<file path="config.mk">
export PLATFORM = ihp-sg13g2
export DESIGN_NAME = fetch_queue_flat
export DESIGN_NICKNAME = d
export VERILOG_FILES = /design/src/rtl/fetch_queue_pkg.sv /design/src/rtl/fetch_queue_if.sv /design/src/rtl/fetch_queue_fifo.sv /design/src/rtl/fetch_queue.sv /design/src/flat_wrapper.sv
export SDC_FILE = /design/constraint.sdc
export NUM_CORES = 1
export LEC_CHECK = 0
export BUFFER_PORTS_ARGS = -buffer_cell sg13g2_buf_2
export CAP_MARGIN = 20
export CORE_ASPECT_RATIO = 1.75
export CORE_UTILIZATION = 48
export CTS_CLUSTER_SIZE = 6
export DETAILED_ROUTE_END_ITERATION = 8
export PLACE_DENSITY_LB_ADDON = 0.25
export SYNTH_ARGS = -nofsm -noshare
export SYNTH_HDL_FRONTEND = slang
export SYNTH_SLANG_ARGS = --single-unit
</file>
<file path="constraint.sdc">
create_clock -name clk -period 1.73 [get_ports clk]
set_input_delay 0.173 -clock clk [delete_from_list [all_inputs] [get_ports clk]]
set_output_delay 0.173 -clock clk [all_outputs]
set_load 0.1 [all_outputs]
</file>
<file path="src/rtl/fetch_queue_pkg.sv">
// Shared pipeline definitions: PC-source encodings, the NOP word and the
// default 32-bit layout of a fetched instruction pair.
package pipeline_pkg;

  typedef enum logic [1:0] {
    PCSRC_SEQ    = 2'b00,
    PCSRC_BRANCH = 2'b01,
    PCSRC_JUMP   = 2'b10,
    PCSRC_JR     = 2'b11
  } pcsrc_e;

  localparam logic [31:0] NOP_INSTR = 32'h0000_0000;

  typedef struct packed {
    logic [31:0] instr0;
    logic [31:0] instr1;
    logic [31:0] pair_pc;
  } fetch_pair_t;

endpackage

</file>
<file path="src/rtl/fetch_queue_if.sv">
// Instruction-memory request/response bus between fetch (master) and imem (slave).
interface fetch_queue_if #(
  parameter int PC_WIDTH    = 32,
  parameter int INSTR_WIDTH = 32
);
  logic                     imem_req_valid;
  logic                     imem_req_ready;
  logic [PC_WIDTH-1:0]      imem_req_addr;
  logic                     imem_rsp_valid;
  logic [2*INSTR_WIDTH-1:0] imem_rsp_data;

  modport master (
    output imem_req_valid, imem_req_addr,
    input  imem_req_ready, imem_rsp_valid, imem_rsp_data
  );

  modport slave (
    input  imem_req_valid, imem_req_addr,
    output imem_req_ready, imem_rsp_valid, imem_rsp_data
  );
endinterface

</file>
<file path="src/rtl/fetch_queue_fifo.sv">
// Show-ahead FIFO of fetched pairs; the head is readable combinationally,
// flush empties it and wins over a simultaneous push.
module fetch_fifo
  import pipeline_pkg::*;
#(
  parameter int  DEPTH = 4,
  parameter type T     = fetch_pair_t
) (
  input  logic                   clk,
  input  logic                   reset,
  input  logic                   push,
  input  T                       push_data,
  input  logic                   pop,
  input  logic                   flush,
  output T                       head,
  output logic                   full,
  output logic                   empty,
  output logic [$clog2(DEPTH):0] count
);
  localparam int AW = $clog2(DEPTH);
  typedef logic [AW:0] ptr_t;

  T     mem [DEPTH];
  ptr_t wr_ptr_q, wr_ptr_d, rd_ptr_q, rd_ptr_d;
  logic do_push, do_pop;

  // Pointers carry one extra bit so full and empty are distinguishable.
  assign empty   = (wr_ptr_q == rd_ptr_q);
  assign full    = (wr_ptr_q[AW] != rd_ptr_q[AW]) && (wr_ptr_q[AW-1:0] == rd_ptr_q[AW-1:0]);
  assign count   = wr_ptr_q - rd_ptr_q;
  assign head    = mem[rd_ptr_q[AW-1:0]];
  assign do_push = push & ~full & ~flush;
  assign do_pop  = pop & ~empty & ~flush;

  always_comb begin
    wr_ptr_d = wr_ptr_q;
    rd_ptr_d = rd_ptr_q;
    if (flush) begin
      wr_ptr_d = '0;
      rd_ptr_d = '0;
    end else begin
      if (do_push) wr_ptr_d = wr_ptr_q + ptr_t'(1);
      if (do_pop)  rd_ptr_d = rd_ptr_q + ptr_t'(1);
    end
  end

  always_ff @(posedge clk or negedge reset) begin
    if (!reset) begin
      wr_ptr_q <= '0;
      rd_ptr_q <= '0;
    end else begin
      wr_ptr_q <= wr_ptr_d;
      rd_ptr_q <= rd_ptr_d;
    end
  end

  always_ff @(posedge clk) begin
    if (do_push) mem[wr_ptr_q[AW-1:0]] <= push_data;
  end

endmodule

</file>
<file path="src/rtl/fetch_queue.sv">
// Dual-issue fetch stage: PC and request credits, stale-response dropping after
// redirects, misaligned-target slot-0 squash, and the decode-facing head pair.
module fetch_queue
  import pipeline_pkg::*;
#(
  parameter int                 PC_WIDTH        = 32,
  parameter int                 INSTR_WIDTH     = 32,
  parameter int                 DEPTH           = 4,
  parameter int                 MAX_OUTSTANDING = 2,
  parameter logic [PC_WIDTH-1:0] RESET_PC       = 32'h0000_0000
) (
  input  logic                   clk,
  input  logic                   reset,
  fetch_queue_if.master          imem,
  input  logic                   stall_d,
  input  logic [1:0]             pcsrc_d_0,
  input  logic [1:0]             pcsrc_d_1,
  input  logic [PC_WIDTH-1:0]    pc_branch_d_0,
  input  logic [PC_WIDTH-1:0]    pc_branch_d_1,
  input  logic [PC_WIDTH-1:0]    pc_jump_d_0,
  input  logic [PC_WIDTH-1:0]    pc_jump_d_1,
  input  logic [PC_WIDTH-1:0]    pc_jr_d,
  output logic                   valid_d,
  output logic [INSTR_WIDTH-1:0] instr_d_0,
  output logic [INSTR_WIDTH-1:0] instr_d_1,
  output logic [PC_WIDTH-1:0]    pc_plus_8_d_0,
  output logic [PC_WIDTH-1:0]    pc_plus_8_d_1
);
  localparam int OW = $clog2(MAX_OUTSTANDING + 1);
  localparam int CW = $clog2(DEPTH) + 1;

  typedef struct packed {
    logic [INSTR_WIDTH-1:0] instr0;
    logic [INSTR_WIDTH-1:0] instr1;
    logic [PC_WIDTH-1:0]    pair_pc;
  } pair_t;

  logic [PC_WIDTH-1:0] fetch_pc_q, fetch_pc_d, rsp_pc_q, rsp_pc_d;
  logic [OW-1:0]       outstanding_q, outstanding_d, drop_cnt_q, drop_cnt_d;
  logic                half_skip_q, half_skip_d, started_q;
  logic                fire, rsp_accept, push, pop, redirect, fifo_empty, fifo_full;
  logic [CW-1:0]       occupancy;
  logic [PC_WIDTH-1:0] target, target_aligned;
  pair_t               push_pair, head_pair;

  // started_q keeps the request line low until the first edge after reset.
  assign imem.imem_req_valid = started_q
                             && ((int'(occupancy) + int'(outstanding_q)) < DEPTH)
                             && (int'(outstanding_q) < MAX_OUTSTANDING);
  assign imem.imem_req_addr  = fetch_pc_q;

  assign fire       = imem.imem_req_valid & imem.imem_req_ready;
  assign rsp_accept = imem.imem_rsp_valid && (outstanding_q != '0);
  assign pop        = valid_d & ~stall_d;
  assign redirect   = pop && ((pcsrc_d_0 != PCSRC_SEQ) || (pcsrc_d_1 != PCSRC_SEQ));
  assign push       = rsp_accept && (drop_cnt_q == '0) && !redirect && !fifo_full;

  always_comb begin
    target = fetch_pc_q;
    if (pcsrc_d_0 != PCSRC_SEQ) begin
      case (pcsrc_e'(pcsrc_d_0))
        PCSRC_BRANCH: target = pc_branch_d_0;
        PCSRC_JUMP:   target = pc_jump_d_0;
        PCSRC_JR:     target = pc_jr_d;
        default:      target = fetch_pc_q;
      endcase
    end else begin
      case (pcsrc_e'(pcsrc_d_1))
        PCSRC_BRANCH: target = pc_branch_d_1;
        PCSRC_JUMP:   target = pc_jump_d_1;
        PCSRC_JR:     target = pc_jr_d;
        default:      target = fetch_pc_q;
      endcase
    end
  end

  assign target_aligned = target & ~PC_WIDTH'(7);

  always_comb begin
    push_pair.instr0  = half_skip_q ? INSTR_WIDTH'(NOP_INSTR) : imem.imem_rsp_data[INSTR_WIDTH-1:0];
    push_pair.instr1  = imem.imem_rsp_data[2*INSTR_WIDTH-1:INSTR_WIDTH];
    push_pair.pair_pc = rsp_pc_q;
  end

  // Responses that survive dropping arrive in address order from the last
  // redirect target, so their pair address is tracked with one counter.
  always_comb begin
    outstanding_d = outstanding_q + OW'(fire) - OW'(rsp_accept);
    drop_cnt_d    = drop_cnt_q;
    fetch_pc_d    = fetch_pc_q;
    rsp_pc_d      = rsp_pc_q;
    half_skip_d   = half_skip_q;
    if (redirect) begin
      drop_cnt_d  = outstanding_d;
      fetch_pc_d  = target_aligned;
      rsp_pc_d    = target_aligned;
      half_skip_d = target[2];
    end else begin
      if (rsp_accept && (drop_cnt_q != '0)) drop_cnt_d = drop_cnt_q - OW'(1);
      if (fire) fetch_pc_d = fetch_pc_q + PC_WIDTH'(8);
      if (push) begin
        rsp_pc_d    = rsp_pc_q + PC_WIDTH'(8);
        half_skip_d = 1'b0;
      end
    end
  end

  always_ff @(posedge clk or negedge reset) begin
    if (!reset) begin
      fetch_pc_q    <= RESET_PC;
      rsp_pc_q      <= RESET_PC;
      outstanding_q <= '0;
      drop_cnt_q    <= '0;
      half_skip_q   <= 1'b0;
      started_q     <= 1'b0;
    end else begin
      fetch_pc_q    <= fetch_pc_d;
      rsp_pc_q      <= rsp_pc_d;
      outstanding_q <= outstanding_d;
      drop_cnt_q    <= drop_cnt_d;
      half_skip_q   <= half_skip_d;
      started_q     <= 1'b1;
    end
  end

  fetch_fifo #(
    .DEPTH (DEPTH),
    .T     (pair_t)
  ) u_fifo (
    .clk       (clk),
    .reset     (reset),
    .push      (push),
    .push_data (push_pair),
    .pop       (pop),
    .flush     (redirect),
    .head      (head_pair),
    .full      (fifo_full),
    .empty     (fifo_empty),
    .count     (occupancy)
  );

  assign valid_d       = ~fifo_empty;
  assign instr_d_0     = valid_d ? head_pair.instr0 : '0;
  assign instr_d_1     = valid_d ? head_pair.instr1 : '0;
  assign pc_plus_8_d_0 = valid_d ? head_pair.pair_pc + PC_WIDTH'(8)  : '0;
  assign pc_plus_8_d_1 = valid_d ? head_pair.pair_pc + PC_WIDTH'(12) : '0;

endmodule

</file>
<file path="src/flat_wrapper.sv">
// flat-port wrapper written by rule: the top's interface ports become plain ports
module fetch_queue_flat import pipeline_pkg::*;
#(
  parameter int                 PC_WIDTH        = 32,
  parameter int                 INSTR_WIDTH     = 32,
  parameter int                 DEPTH           = 4,
  parameter int                 MAX_OUTSTANDING = 2,
  parameter logic [PC_WIDTH-1:0] RESET_PC       = 32'h0000_0000
)
  (clk, reset, stall_d, pcsrc_d_0, pcsrc_d_1, pc_branch_d_0, pc_branch_d_1, pc_jump_d_0, pc_jump_d_1, pc_jr_d, valid_d, instr_d_0, instr_d_1, pc_plus_8_d_0, pc_plus_8_d_1, imem_imem_req_valid, imem_imem_req_addr, imem_imem_req_ready, imem_imem_rsp_valid, imem_imem_rsp_data);
  fetch_queue_if #(.PC_WIDTH(PC_WIDTH), .INSTR_WIDTH(INSTR_WIDTH)) imem_i ();
  input  logic clk;
  input  logic reset;
  input  logic stall_d;
  input  logic [1:0] pcsrc_d_0;
  input  logic [1:0] pcsrc_d_1;
  input  logic [PC_WIDTH-1:0] pc_branch_d_0;
  input  logic [PC_WIDTH-1:0] pc_branch_d_1;
  input  logic [PC_WIDTH-1:0] pc_jump_d_0;
  input  logic [PC_WIDTH-1:0] pc_jump_d_1;
  input  logic [PC_WIDTH-1:0] pc_jr_d;
  output logic valid_d;
  output logic [INSTR_WIDTH-1:0] instr_d_0;
  output logic [INSTR_WIDTH-1:0] instr_d_1;
  output logic [PC_WIDTH-1:0] pc_plus_8_d_0;
  output logic [PC_WIDTH-1:0] pc_plus_8_d_1;
  output wire logic [$bits(imem_i.imem_req_valid)-1:0] imem_imem_req_valid;
  output wire logic [$bits(imem_i.imem_req_addr)-1:0] imem_imem_req_addr;
  input wire logic [$bits(imem_i.imem_req_ready)-1:0] imem_imem_req_ready;
  input wire logic [$bits(imem_i.imem_rsp_valid)-1:0] imem_imem_rsp_valid;
  input wire logic [$bits(imem_i.imem_rsp_data)-1:0] imem_imem_rsp_data;
  assign imem_imem_req_valid = imem_i.imem_req_valid;
  assign imem_imem_req_addr = imem_i.imem_req_addr;
  assign imem_i.imem_req_ready = imem_imem_req_ready;
  assign imem_i.imem_rsp_valid = imem_imem_rsp_valid;
  assign imem_i.imem_rsp_data = imem_imem_rsp_data;
  fetch_queue #(.PC_WIDTH(PC_WIDTH), .INSTR_WIDTH(INSTR_WIDTH), .DEPTH(DEPTH), .MAX_OUTSTANDING(MAX_OUTSTANDING), .RESET_PC(RESET_PC)) u_core (.clk(clk), .reset(reset), .imem(imem_i), .stall_d(stall_d), .pcsrc_d_0(pcsrc_d_0), .pcsrc_d_1(pcsrc_d_1), .pc_branch_d_0(pc_branch_d_0), .pc_branch_d_1(pc_branch_d_1), .pc_jump_d_0(pc_jump_d_0), .pc_jump_d_1(pc_jump_d_1), .pc_jr_d(pc_jr_d), .valid_d(valid_d), .instr_d_0(instr_d_0), .instr_d_1(instr_d_1), .pc_plus_8_d_0(pc_plus_8_d_0), .pc_plus_8_d_1(pc_plus_8_d_1));
endmodule
</file>
==> results of run 1 <==
cells in the final DEF, fill, tap and decap left out, types with 37 or more instances in the layout:
master and count:
and2_2 69, tiehi 373, mux4_1 93, buf_1 214, a21oi_1 60, buf_8 82, buf_2 339, mux2_1 254
nand2_1 180, nor2_2 60, nand2b_1 37, o21ai_1 176, buf_16 254, dfrbpq_1 436, xor2_1 50, a221oi_1 42
sequential cells by signal (all words and copies together), names as in the netlist:
signal / count
u_core.started_q: 1
u_core.outstanding_q: 2
u_core.u_fifo.wr_ptr_q: 3
u_core.u_fifo.mem: 372
u_core.rsp_pc_q: 29
u_core.half_skip_q: 1
u_core.u_fifo.rd_ptr_q: 3
u_core.drop_cnt_q: 2
u_core.imem.imem_req_addr: 29
logic make-up after synthesis:
kind of cell / Yosys count / synth area share
AND/OR/NAND/NOR: 570 / 0.117
flip-flops: 442 / 0.522
multiplexers: 347 / 0.197
AO/OA/AOI/OAI: 317 / 0.0770
buffers and inverters: 236 / 0.0593
XOR/XNOR: 79 / 0.0276
other: 2 / 0.000350
through the flow:
| step | cells | setup WS, ns | hold WS (ns) |
|---|---|---|---|
| floorplan | 2372 | -0.236 | 0.262 |
| global placement | 2887 | -0.258 | 0.270 |
| detailed placement | 2888 | -0.303 | 0.276 |
| CTS | 3063 | -0.529 | 0.000785 |
| global route | 3084 | -0.656 | 0.00754 |
| finish | 3084 | -0.501 | 0.0698 |
power breakdown:
| group | switching [mW] | total, mW | internal [mW] |
|---|---|---|---|
| clock | 3.52 | 11.7 | 8.19 |
| combinational | 14.7 | 29.1 | 14.5 |
| sequential | 1.90 | 22.2 | 20.3 |
what timing repair did:
item	in CTS	in global routing
hold buffers	7	2
gates resized for setup	343	46
endpoints found under the hold margin	10	3
setup endpoints to repair	426	552
pin swaps	67	40
setup buffers	65	22
layer usage:
metal	routed length [um]	vias to the layer above	share of wire
Metal5	3	-	0.000031
Metal4	3280	4	0.034
Metal3	38500	518	0.40
Metal2	55200	8786	0.57
Metal1	-	9308	-
path summary, 6_finish.rpt:
check	depth (start not counted)	startpoint	end
max in group asynchronous	3	reset	u_core.imem.imem_req_addr[8]$_DFFE_PN0P_
max reg2reg	18	u_core.u_fifo.rd_ptr_q[0]$_DFFE_PN0P_	u_core.u_fifo.mem[1][80]$_DFFE_PP_
min	2	imem_imem_rsp_data[36]	u_core.u_fifo.mem[3][36]$_DFFE_PP_
max	13	u_core.u_fifo.rd_ptr_q[0]$_DFFE_PN0P_	pc_plus_8_d_0[30]
min in group asynchronous	2	reset	u_core.rsp_pc_q[31]$_DFFE_PN0P_
min reg2reg	2	u_core.u_fifo.mem[2][75]$_DFFE_PP_	u_core.u_fifo.mem[2][75]$_DFFE_PP_
area by class of cell:
cell class	instances	share of cell area
sequential	442	0.355
timing repair buffer	822	0.233
tie	381	0.0453
multi-input combinational	1313	0.292
clock inverter	1	0.000119
clock buffer	108	0.0733
inverter	17	0.00154
critical path: cells and delay by family, from the launching register on:
family	cells	cell delay [ns]
mux	1	0.23
flops	1	0.21
simple gates	5	0.60
buf+inv	6	0.61
xor+xnor	1	0.07
==> impl_metrics.py, run 1 <==
metrics = {
    "setup_path": {
        "end_kind": "output pin",
        "cp.arrival_ns": 2.06,
        "start_kind": "flop",
        "crit_fanout": 6,
        "slowest_delay_ns": 0.23,
        "crit_chain": "buf_2 -> buf_8 -> mux4_1 -> nand4_1 -> buf_2 -> nor4_2 -> nand3_1 -> buf_2 -> nor2_2 -> xnor2_1 -> buf_2 -> nor2_2 -> buf_16",
        "cpMostUsedCell": "buf_2",
        "required_ns": 1.56,
        "reg2reg_setup_slack_ns": -0.44,
        "timing_worst_setup_path_type": "flop to output pin",
        "cpMaxStageDelayCell": "mux4_1",
    },
    "global_route": {
        "grt_pass1_wl_mm": 144,
        "grt_use_total": 0.114,
        "grt_max_degree": 17,
        "gr-usage-metal3": 0.161,
        "busiest_layer": "Metal2",
        "grtUsagemetal4": 0.00231,
        "grt-ovfl-total": 0,
        "antenna_found_initial": 0,
        "first_global_vias": 19100,
        "metal2_usage": 0.305,
    },
    "placed_design": {
        "dpl_cell_area_um2": 53400,
        "dpl.hpwl_mm": 73.2,
        "gp_congestion": 0.627,
        "io_buffers": 376,
    },
    "floorplan": {
        "taps": 0,
        "ios": 395,
        "fp.coreArea_um2": 85500,
        "dieHeight_um": 424,
        "start_util": 0.485,
        "die-area_um2": 109000,
        "die_w_um": 257,
        "rows": 102,
    },
    "yosys": {
        "ys_ff_latch": 442,
        "synth_cell_types": 38,
        "ys_warn_count": 1,
        "ys_top_cells_by_count": "dfrbpq_1, mux2_1, nand2_1",
        "yosysTopAreaCell": "dfrbpq_1",
        "synth_area_um2": 41500,
        "synthFlopType": "dfrbpq_1",
        "synth.most_common_cell": "dfrbpq_1",
        "synth_seq_area_share": 0.522,
        "yosysTopAreaCellShare": 0.522,
        "synthTopCellsByArea": "dfrbpq_1, mux2_1, mux4_1, o21ai_1, nand2_1",
        "postSynthCellCount": 1993,
        "syn_area_per_cell_um2": 20.8,
    },
    "finish": {
        "utilization": 0.715,
        "seqCellArea_um2": 21700,
        "final_nets": 3301,
        "drive_gt1_frac": 0.289,
        "fin_area_um2": 61100,
        "area_delta_synth_final_pct": 47.3,
        "multiInputGateArea_um2": 17900,
        "antenna_cells": 0,
        "nFillCells": 3388,
    },
    "clock_network": {
        "clock-sinks": 442,
        "clock_latency_ns": 0.33,
        "tritoncts": "built",
        "cts.reportedPaths.clkPinSlew_ns": 0.02,
        "h-tree-depth": 4,
        "cts_made_buffers": 91,
        "clockRootBuffer": "buf_16",
        "cts_buffer_depth": 3,
    },
    "sta": {
        "max_slew_margin": 0.852,
        "min_period_ns": 2.23,
        "grt_setup_unrepaired": "true",
        "drv_fanout": 1,
        "worst_slack_ns": -0.501,
        "hold_viol_final": 0,
        "min_period_over_period": 1.29,
        "slew_violations": 0,
        "clock-skew-final_ns": 0.0154,
        "max_freq_mhz": 448,
        "tns_ns": -183.64,
        "setup_viol_count_final": 565,
        "max_slew.worst_pin.slew_ns": 0.372,
    },
    "power": {
        "leakagePower_nw": 2220,
        "total_power_mw": 63.1,
        "irDropWorstVdd_uv": 12000,
        "power.density_nw_per_um2": 1030,
    },
    "hold_path": {
        "hp-class": "input port to flop",
    },
    "route": {
        "drt_iter0_markers": 1112,
        "finalWirelength_mm": 97.0,
        "ant_nets": 0,
        "vias": 18600,
        "avgViaCountPerCell": 6.04,
        "wl_per_cell_um": 31.5,
        "drc_errors": 0,
        "firstDrtPassIters": 5,
    },
    "job": {
        "drv_cap": 0,
    },
    "run_status": {
        "outcome": "finished with violations",
        "violations": "fanout limit, setup timing",
    },
}
Note: power is estimated with default switching activity, not from simulation.
==> run 2: changes to the inputs <==
--- a/config.mk
+++ b/config.mk
@@ -7,5 +7,5 @@
 export LEC_CHECK = 0
 export BUFFER_PORTS_ARGS = -buffer_cell sg13g2_buf_2
-export CAP_MARGIN = 20
+export CAP_MARGIN = 10
 export CORE_ASPECT_RATIO = 1.75
 export CORE_UTILIZATION = 48
==> constraint.sdc (replaced) <==
create_clock -name clk -period 1.73 [get_ports clk]
set_input_delay 0.0865 -clock clk [delete_from_list [all_inputs] [get_ports clk]]
set_output_delay 0.0865 -clock clk [all_outputs]
set_load 0.1 [all_outputs]
==> run 2 against run 1 <==
  * The flow still finishes with violations (fanout limit, setup timing)
  * Fmax increased by 3.1%
  * Non-clock buffer count increased by 29
  * Die area unchanged
  * Sequential cell count unchanged
  * Final cell count increased by 0.78%
  * Register-to-register slack improved by 0.16 ns
  * Clock skew decreased by 0.0034 ns
  * Count of clock-buffer cells in the layout decreased by 5
  * Critical path depth increased by 1
  * Largest power group unchanged
==> impl_metrics.py, run 2 (synthesis gave the netlist of run 1 again) <==
metrics = {
    "floorplan": {
        "start_util": 0.485,
        "taps": 0,
        "die-area_um2": 109000,
        "rows": 102,
        "ios": 395,
        "die_w_um": 257,
        "fp.coreArea_um2": 85500,
        "dieHeight_um": 424,
    },
    "clock_network": {
        "clockRootBuffer": "buf_16",
        "cts.reportedPaths.clkPinSlew_ns": 0.02,
        "h-tree-depth": 4,
        "tritoncts": "built",
        "cts_made_buffers": 91,
        "clock-sinks": 442,
        "cts_buffer_depth": 3,
        "clock_latency_ns": 0.33,
    },
    "hold_path": {
        "hp-class": "input port to flop",
    },
    "finish": {
        "largest_register_ffs": 372,
        "utilization": 0.724,
        "area_delta_synth_final_pct": 49.2,
        "nFillCells": 3248,
        "final_nets": 3330,
        "seqCellArea_um2": 21700,
        "final_common_cell": "dfrbpq_1",
        "drive_gt1_frac": 0.275,
        "multiInputGateArea_um2": 17800,
        "finalNonFillerCells": 3108,
        "layout_common_cells": "dfrbpq_1, tiehi, buf_2, buf_16, mux2_1",
        "fin_area_um2": 61900,
        "antenna_cells": 0,
    },
    "route": {
        "drt_iter0_markers": 1155,
        "finalWirelength_mm": 100,
        "avgViaCountPerCell": 6.08,
        "firstDrtPassIters": 5,
        "drc_errors": 0,
        "wl_metal4_mm": 4.18,
        "dr_wl_metal3_mm": 39.6,
        "vias": 18900,
        "wl_per_cell_um": 32.3,
        "ant_nets": 0,
        "wl_metal2_mm": 56.5,
    },
    "global_route": {
        "first_global_vias": 19500,
        "antenna_found_initial": 0,
        "grt_max_degree": 17,
        "grt-ovfl-total": 0,
        "grt_pass1_wl_mm": 147,
        "grt_use_total": 0.116,
    },
    "setup_path": {
        "reg2reg_setup_slack_ns": -0.28,
        "required_ns": 1.64,
        "cpMostUsedCell": "buf_2",
        "timing_worst_setup_path_type": "flop to output pin",
        "end_kind": "output pin",
        "crit_fanout": 8,
        "slowest_delay_ns": 0.22,
        "crit_chain": "buf_8 -> buf_16 -> mux4_1 -> nand2_2 -> buf_8 -> buf_2 -> buf_2 -> nor3_2 -> and3_1 -> nand2_1 -> xor2_1 -> buf_2 -> nor2_2 -> buf_16",
        "start_kind": "flop",
        "cpMaxStageDelayCell": "dfrbpq_2",
        "cp.arrival_ns": 2.08,
    },
    "placed_design": {
        "dpl.hpwl_mm": 73.8,
        "dp.cells": 2872,
        "io_buffers": 376,
        "gp_congestion": 0.639,
        "dpl_cell_area_um2": 53500,
        "pre_cts_ws_ns": -0.184,
    },
    "sta": {
        "drv_fanout": 1,
        "whs_ns": 0.0564,
        "tns_ns": -84.26,
        "max_slew_margin": 0.851,
        "max_slew.worst_pin.slew_ns": 0.374,
        "grt_setup_unrepaired": "true",
        "max_freq_mhz": 462,
        "setup_viol_count_final": 540,
        "slew_violations": 0,
        "min_period_over_period": 1.25,
        "hold_viol_final": 0,
        "worst_slack_ns": -0.434,
        "min_period_ns": 2.16,
        "clock-skew-final_ns": 0.0119,
    },
    "power": {
        "irDropWorstVdd_uv": 18500,
        "leakagePower_nw": 2200,
        "power.density_nw_per_um2": 1020,
        "total_power_mw": 63.2,
    },
    "run_status": {
        "outcome": "finished with violations",
        "violations": "fanout limit, setup timing",
    },
    "job": {
        "drv_cap": 0,
    },
}
[run 2: final timing paths]
kind                                                        from                                        end  cells past startpoint
setup / recovery           u_core.u_fifo.rd_ptr_q[0]$_DFFE_PN0P_                          pc_plus_8_d_1[15]                     14
hold / removal                                       pc_jr_d[14]  u_core.imem.imem_req_addr[14]$_DFFE_PN0P_                      3
setup reg to reg           u_core.u_fifo.rd_ptr_q[1]$_DFFE_PN0P_         u_core.u_fifo.mem[1][13]$_DFFE_PP_                     15
hold reg to reg               u_core.u_fifo.mem[0][76]$_DFFE_PP_         u_core.u_fifo.mem[0][76]$_DFFE_PP_                      2
max in group asynchronous                                  reset             u_core.half_skip_q$_DFFE_PN0P_                      4
min in group asynchronous                                  reset  u_core.imem.imem_req_addr[27]$_DFFE_PN0P_                      2
[run 2: where the power goes]
part | internal (mW) | total [mW] | switching (mW)
combinational | 14.5 | 29.2 | 14.7
sequential | 20.3 | 22.4 | 2.04
clock | 8.16 | 11.7 | 3.49
[run 2: layout make-up]
cell class | instances | area share
flip-flops and latches | 442 | 0.350
multi-input cells | 1313 | 0.288
repair buffers | 851 | 0.244
clock buffers | 103 | 0.0718
tie cells | 381 | 0.0447
inverters | 17 | 0.00161
clock inverters | 1 | 0.000117
[run 2: what timing repair did]
item / CTS / global route
resized for setup: 201 / 150
setup endpoints to repair: 209 / 526
hold buffers: 69 / 0
setup buffers: 41 / 32
hold endpoints to repair: 263 / 0
pin swaps: 45 / 50
[run 2: worst max-delay path: cells and delay by family, from the launching register on]
| family | cells | cell delay, ns |
|---|---|---|
| AND/OR/NAND/NOR | 5 | 0.52 |
| XOR/XNOR | 1 | 0.10 |
| flip-flops | 1 | 0.22 |
| buffers and inverters | 7 | 0.68 |
| multiplexers | 1 | 0.22 |
[run 2: metal layers]
metal   part of all wire  track usage  up-vias
Metal5           0.00058            0        -
Metal4             0.042      0.00451       10
Metal3              0.39        0.166      588
Metal2              0.56        0.309     8957
Metal1                 -            -     9352
==> run 3: changes to the inputs <==
MAX_ROUTING_LAYER = Metal4   (was default)
==> run 3 against run 2 <==
  * The run still ends with fanout limit, setup timing unresolved
  * Largest cell class unchanged
  * Setup slack lost 0.044 ns
  * Global-route usage grew 4.4 points
  * Total power grew 1.0%
  * Largest power group unchanged
  * Sequential cell count is the same
  * First-iteration DRC count grew 5.4%
  * Via count grew 2.1%
  * Critical path depth is the same
==> impl_metrics.py, run 3 (synthesis gave the netlist of run 1 again) <==
metrics = {
    "sta": {
        "slew_violations": 0,
        "min_period_ns": 2.21,
        "min_period_over_period": 1.28,
        "worst_slack_ns": -0.478,
        "grt_setup_unrepaired": "true",
        "max_slew.worst_pin.slew_ns": 0.367,
        "hold_viol_final": 0,
        "setup_viol_count_final": 549,
        "clock-skew-final_ns": 0.00955,
        "max_slew_margin": 0.854,
        "max_freq_mhz": 453,
        "drv_fanout": 1,
    },
    "power": {
        "power.density_nw_per_um2": 1020,
        "p_int_mw": 43.3,
        "total_power_mw": 63.9,
        "power_frac_clock": 0.183,
        "irDropWorstVdd_uv": 19200,
        "leakagePower_nw": 2180,
        "combPwrFrac": 0.465,
        "pwr-share-seq": 0.351,
        "p_sw_frac": 0.322,
        "power.net_switching_mw": 20.6,
    },
    "placed_design": {
        "dpl_cell_area_um2": 53500,
        "dp.cells": 2872,
        "gp_congestion": 0.809,
        "dpl.hpwl_mm": 73.8,
        "io_buffers": 376,
    },
    "floorplan": {
        "ios": 395,
        "die-area_um2": 109000,
        "die_w_um": 257,
        "dieHeight_um": 424,
        "taps": 0,
        "fp.coreArea_um2": 85500,
        "rows": 102,
        "start_util": 0.485,
    },
    "setup_path": {
        "crit_fanout": 8,
        "cp.arrival_ns": 2.12,
        "required_ns": 1.64,
        "crit_chain": "buf_8 -> buf_16 -> mux4_1 -> nand2_2 -> buf_8 -> buf_2 -> buf_2 -> nor3_2 -> and3_1 -> nand2_1 -> xor2_1 -> buf_2 -> nor2_2 -> buf_16",
        "reg2regPathDepth": 16,
        "slowest_delay_ns": 0.25,
        "end_kind": "output pin",
        "cpMaxStageDelayCell": "mux4_1",
        "reg2reg_to": "u_core.u_fifo.mem[1][75]$_DFFE_PP_",
        "start_kind": "flop",
        "timing_worst_setup_path_type": "flop to output pin",
        "crit_start": "u_core.u_fifo.rd_ptr_q[0]$_DFFE_PN0P_",
        "reg2reg_setup_slack_ns": -0.34,
        "cpMostUsedCell": "buf_2",
        "r2r_start": "u_core.u_fifo.rd_ptr_q[1]$_DFFE_PN0P_",
    },
    "finish": {
        "antenna_cells": 0,
        "finalNonFillerCells": 3124,
        "nFillCells": 3119,
        "layout_common_cells": "dfrbpq_1, tiehi, buf_2, buf_16, mux2_1",
        "final_nets": 3346,
        "drive_gt1_frac": 0.289,
        "fin_area_um2": 62900,
        "largest_register_ffs": 372,
        "final_common_cell": "dfrbpq_1",
        "area_delta_synth_final_pct": 51.6,
    },
    "clock_network": {
        "clock_latency_ns": 0.33,
        "tritoncts": "built",
        "clock-sinks": 442,
        "clockRootBuffer": "buf_16",
        "cts.reportedPaths.clkPinSlew_ns": 0.02,
        "h-tree-depth": 4,
        "cts_made_buffers": 91,
        "cts_buffer_depth": 3,
    },
    "global_route": {
        "grt_max_degree": 17,
        "first_global_vias": 19500,
        "antenna_found_initial": 0,
        "grt_use_total": 0.160,
        "grt_pass1_wl_mm": 148,
        "grt-ovfl-total": 0,
    },
    "route": {
        "ant_nets": 0,
        "avgViaCountPerCell": 6.18,
        "firstDrtPassIters": 4,
        "wl_per_cell_um": 33.3,
        "finalWirelength_mm": 104,
        "drt_iter0_markers": 1217,
        "vias": 19300,
        "drc_errors": 0,
    },
    "hold_path": {
        "hp-class": "input port to flop",
        "hp-start": "pc_jr_d[14]",
        "worst_hold_path.endpoint": "u_core.imem.imem_req_addr[14]$_DFFE_PN0P_",
        "holdPathStages": 3,
    },
    "run_status": {
        "outcome": "finished with violations",
        "violations": "fanout limit, setup timing",
    },
    "job": {
        "drv_cap": 0,
    },
}
==> run 3: worst max-delay path by stage <==
| stage | to | slack (ns) | cells past startpoint |
|---|---|---|---|
| 6_report | pc_plus_8_d_1[15] | -0.48 | 14 |
| 5_1_grt | pc_plus_8_d_1[15] | -0.66 | 13 |
| 4_1_cts | pc_plus_8_d_1[31] | -0.51 | 11 |
| 3_5_place_dp | u_core.u_fifo.mem[3][11]$_DFFE_PP_ | -0.18 | 13 |
| 3_3_place_gp | pc_plus_8_d_0[31] | -0.19 | 11 |
| 2_1_floorplan | pc_plus_8_d_0[20] | -0.23 | 10 |
==> run 3: power groups by stage <==
stage	clock network [mW]	registers, mW	logic (mW)
final	11.7	22.4	29.7
after CTS	11.7	22.3	27.9
after global routing	12.1	22.8	31.0
after floorplan	0	22.5	14.5
after global placement	0	22.1	25.9
after detailed placement	0	22.4	26.3
==> run 3: stage by stage <==
stage	hold slack, ns	setup WS [ns]	setup TNS, ns	utilization
6_report	0.0457	-0.478	-116.51	0.735
5_1_grt	0.00632	-0.657	-171.91	0.735
4_1_cts	0.00101	-0.505	-25.11	0.705
3_5_place_dp	0.276	-0.184	-7.16	0.625
3_3_place_gp	0.271	-0.191	-2.84	0.625
2_1_floorplan	0.184	-0.229	-2.54	-
==> run 3: critical path: cells and delay by family (launching register included) <==
kind,cells,cell delay [ns]
XOR/XNOR,1,0.10
flip-flops,1,0.21
AND/OR/NAND/NOR,5,0.54
buffers and inverters,7,0.67
multiplexers,1,0.25
==> run 3: timing repair <==
action                                  CTS  global route
setup buffers                            41            49
hold endpoints to repair                263             0
hold buffers                             69             0
endpoints found under the setup margin  209           532
pin swaps                                45            82
gates resized for setup                 201           245
==> run 3: layer usage <==
metal	global-route usage	up-vias	wire [um]
Metal2	0.310	9219	58500
Metal5	-	-	0
Metal1	-	9395	-
Metal4	0.00388	0	5020
Metal3	0.166	686	40500
==> run 3: layout make-up <==
cell class / instances / area, um^2 / area share
sequential: 442 / 21700 / 0.345
timing repair buffer: 867 / 16000 / 0.254
clock buffer: 103 / 4440 / 0.0707
multi-input combinational: 1313 / 17900 / 0.285
inverter: 17 / 99.8 / 0.00159
clock inverter: 1 / 7.26 / 0.000115
tie: 381 / 2770 / 0.0440
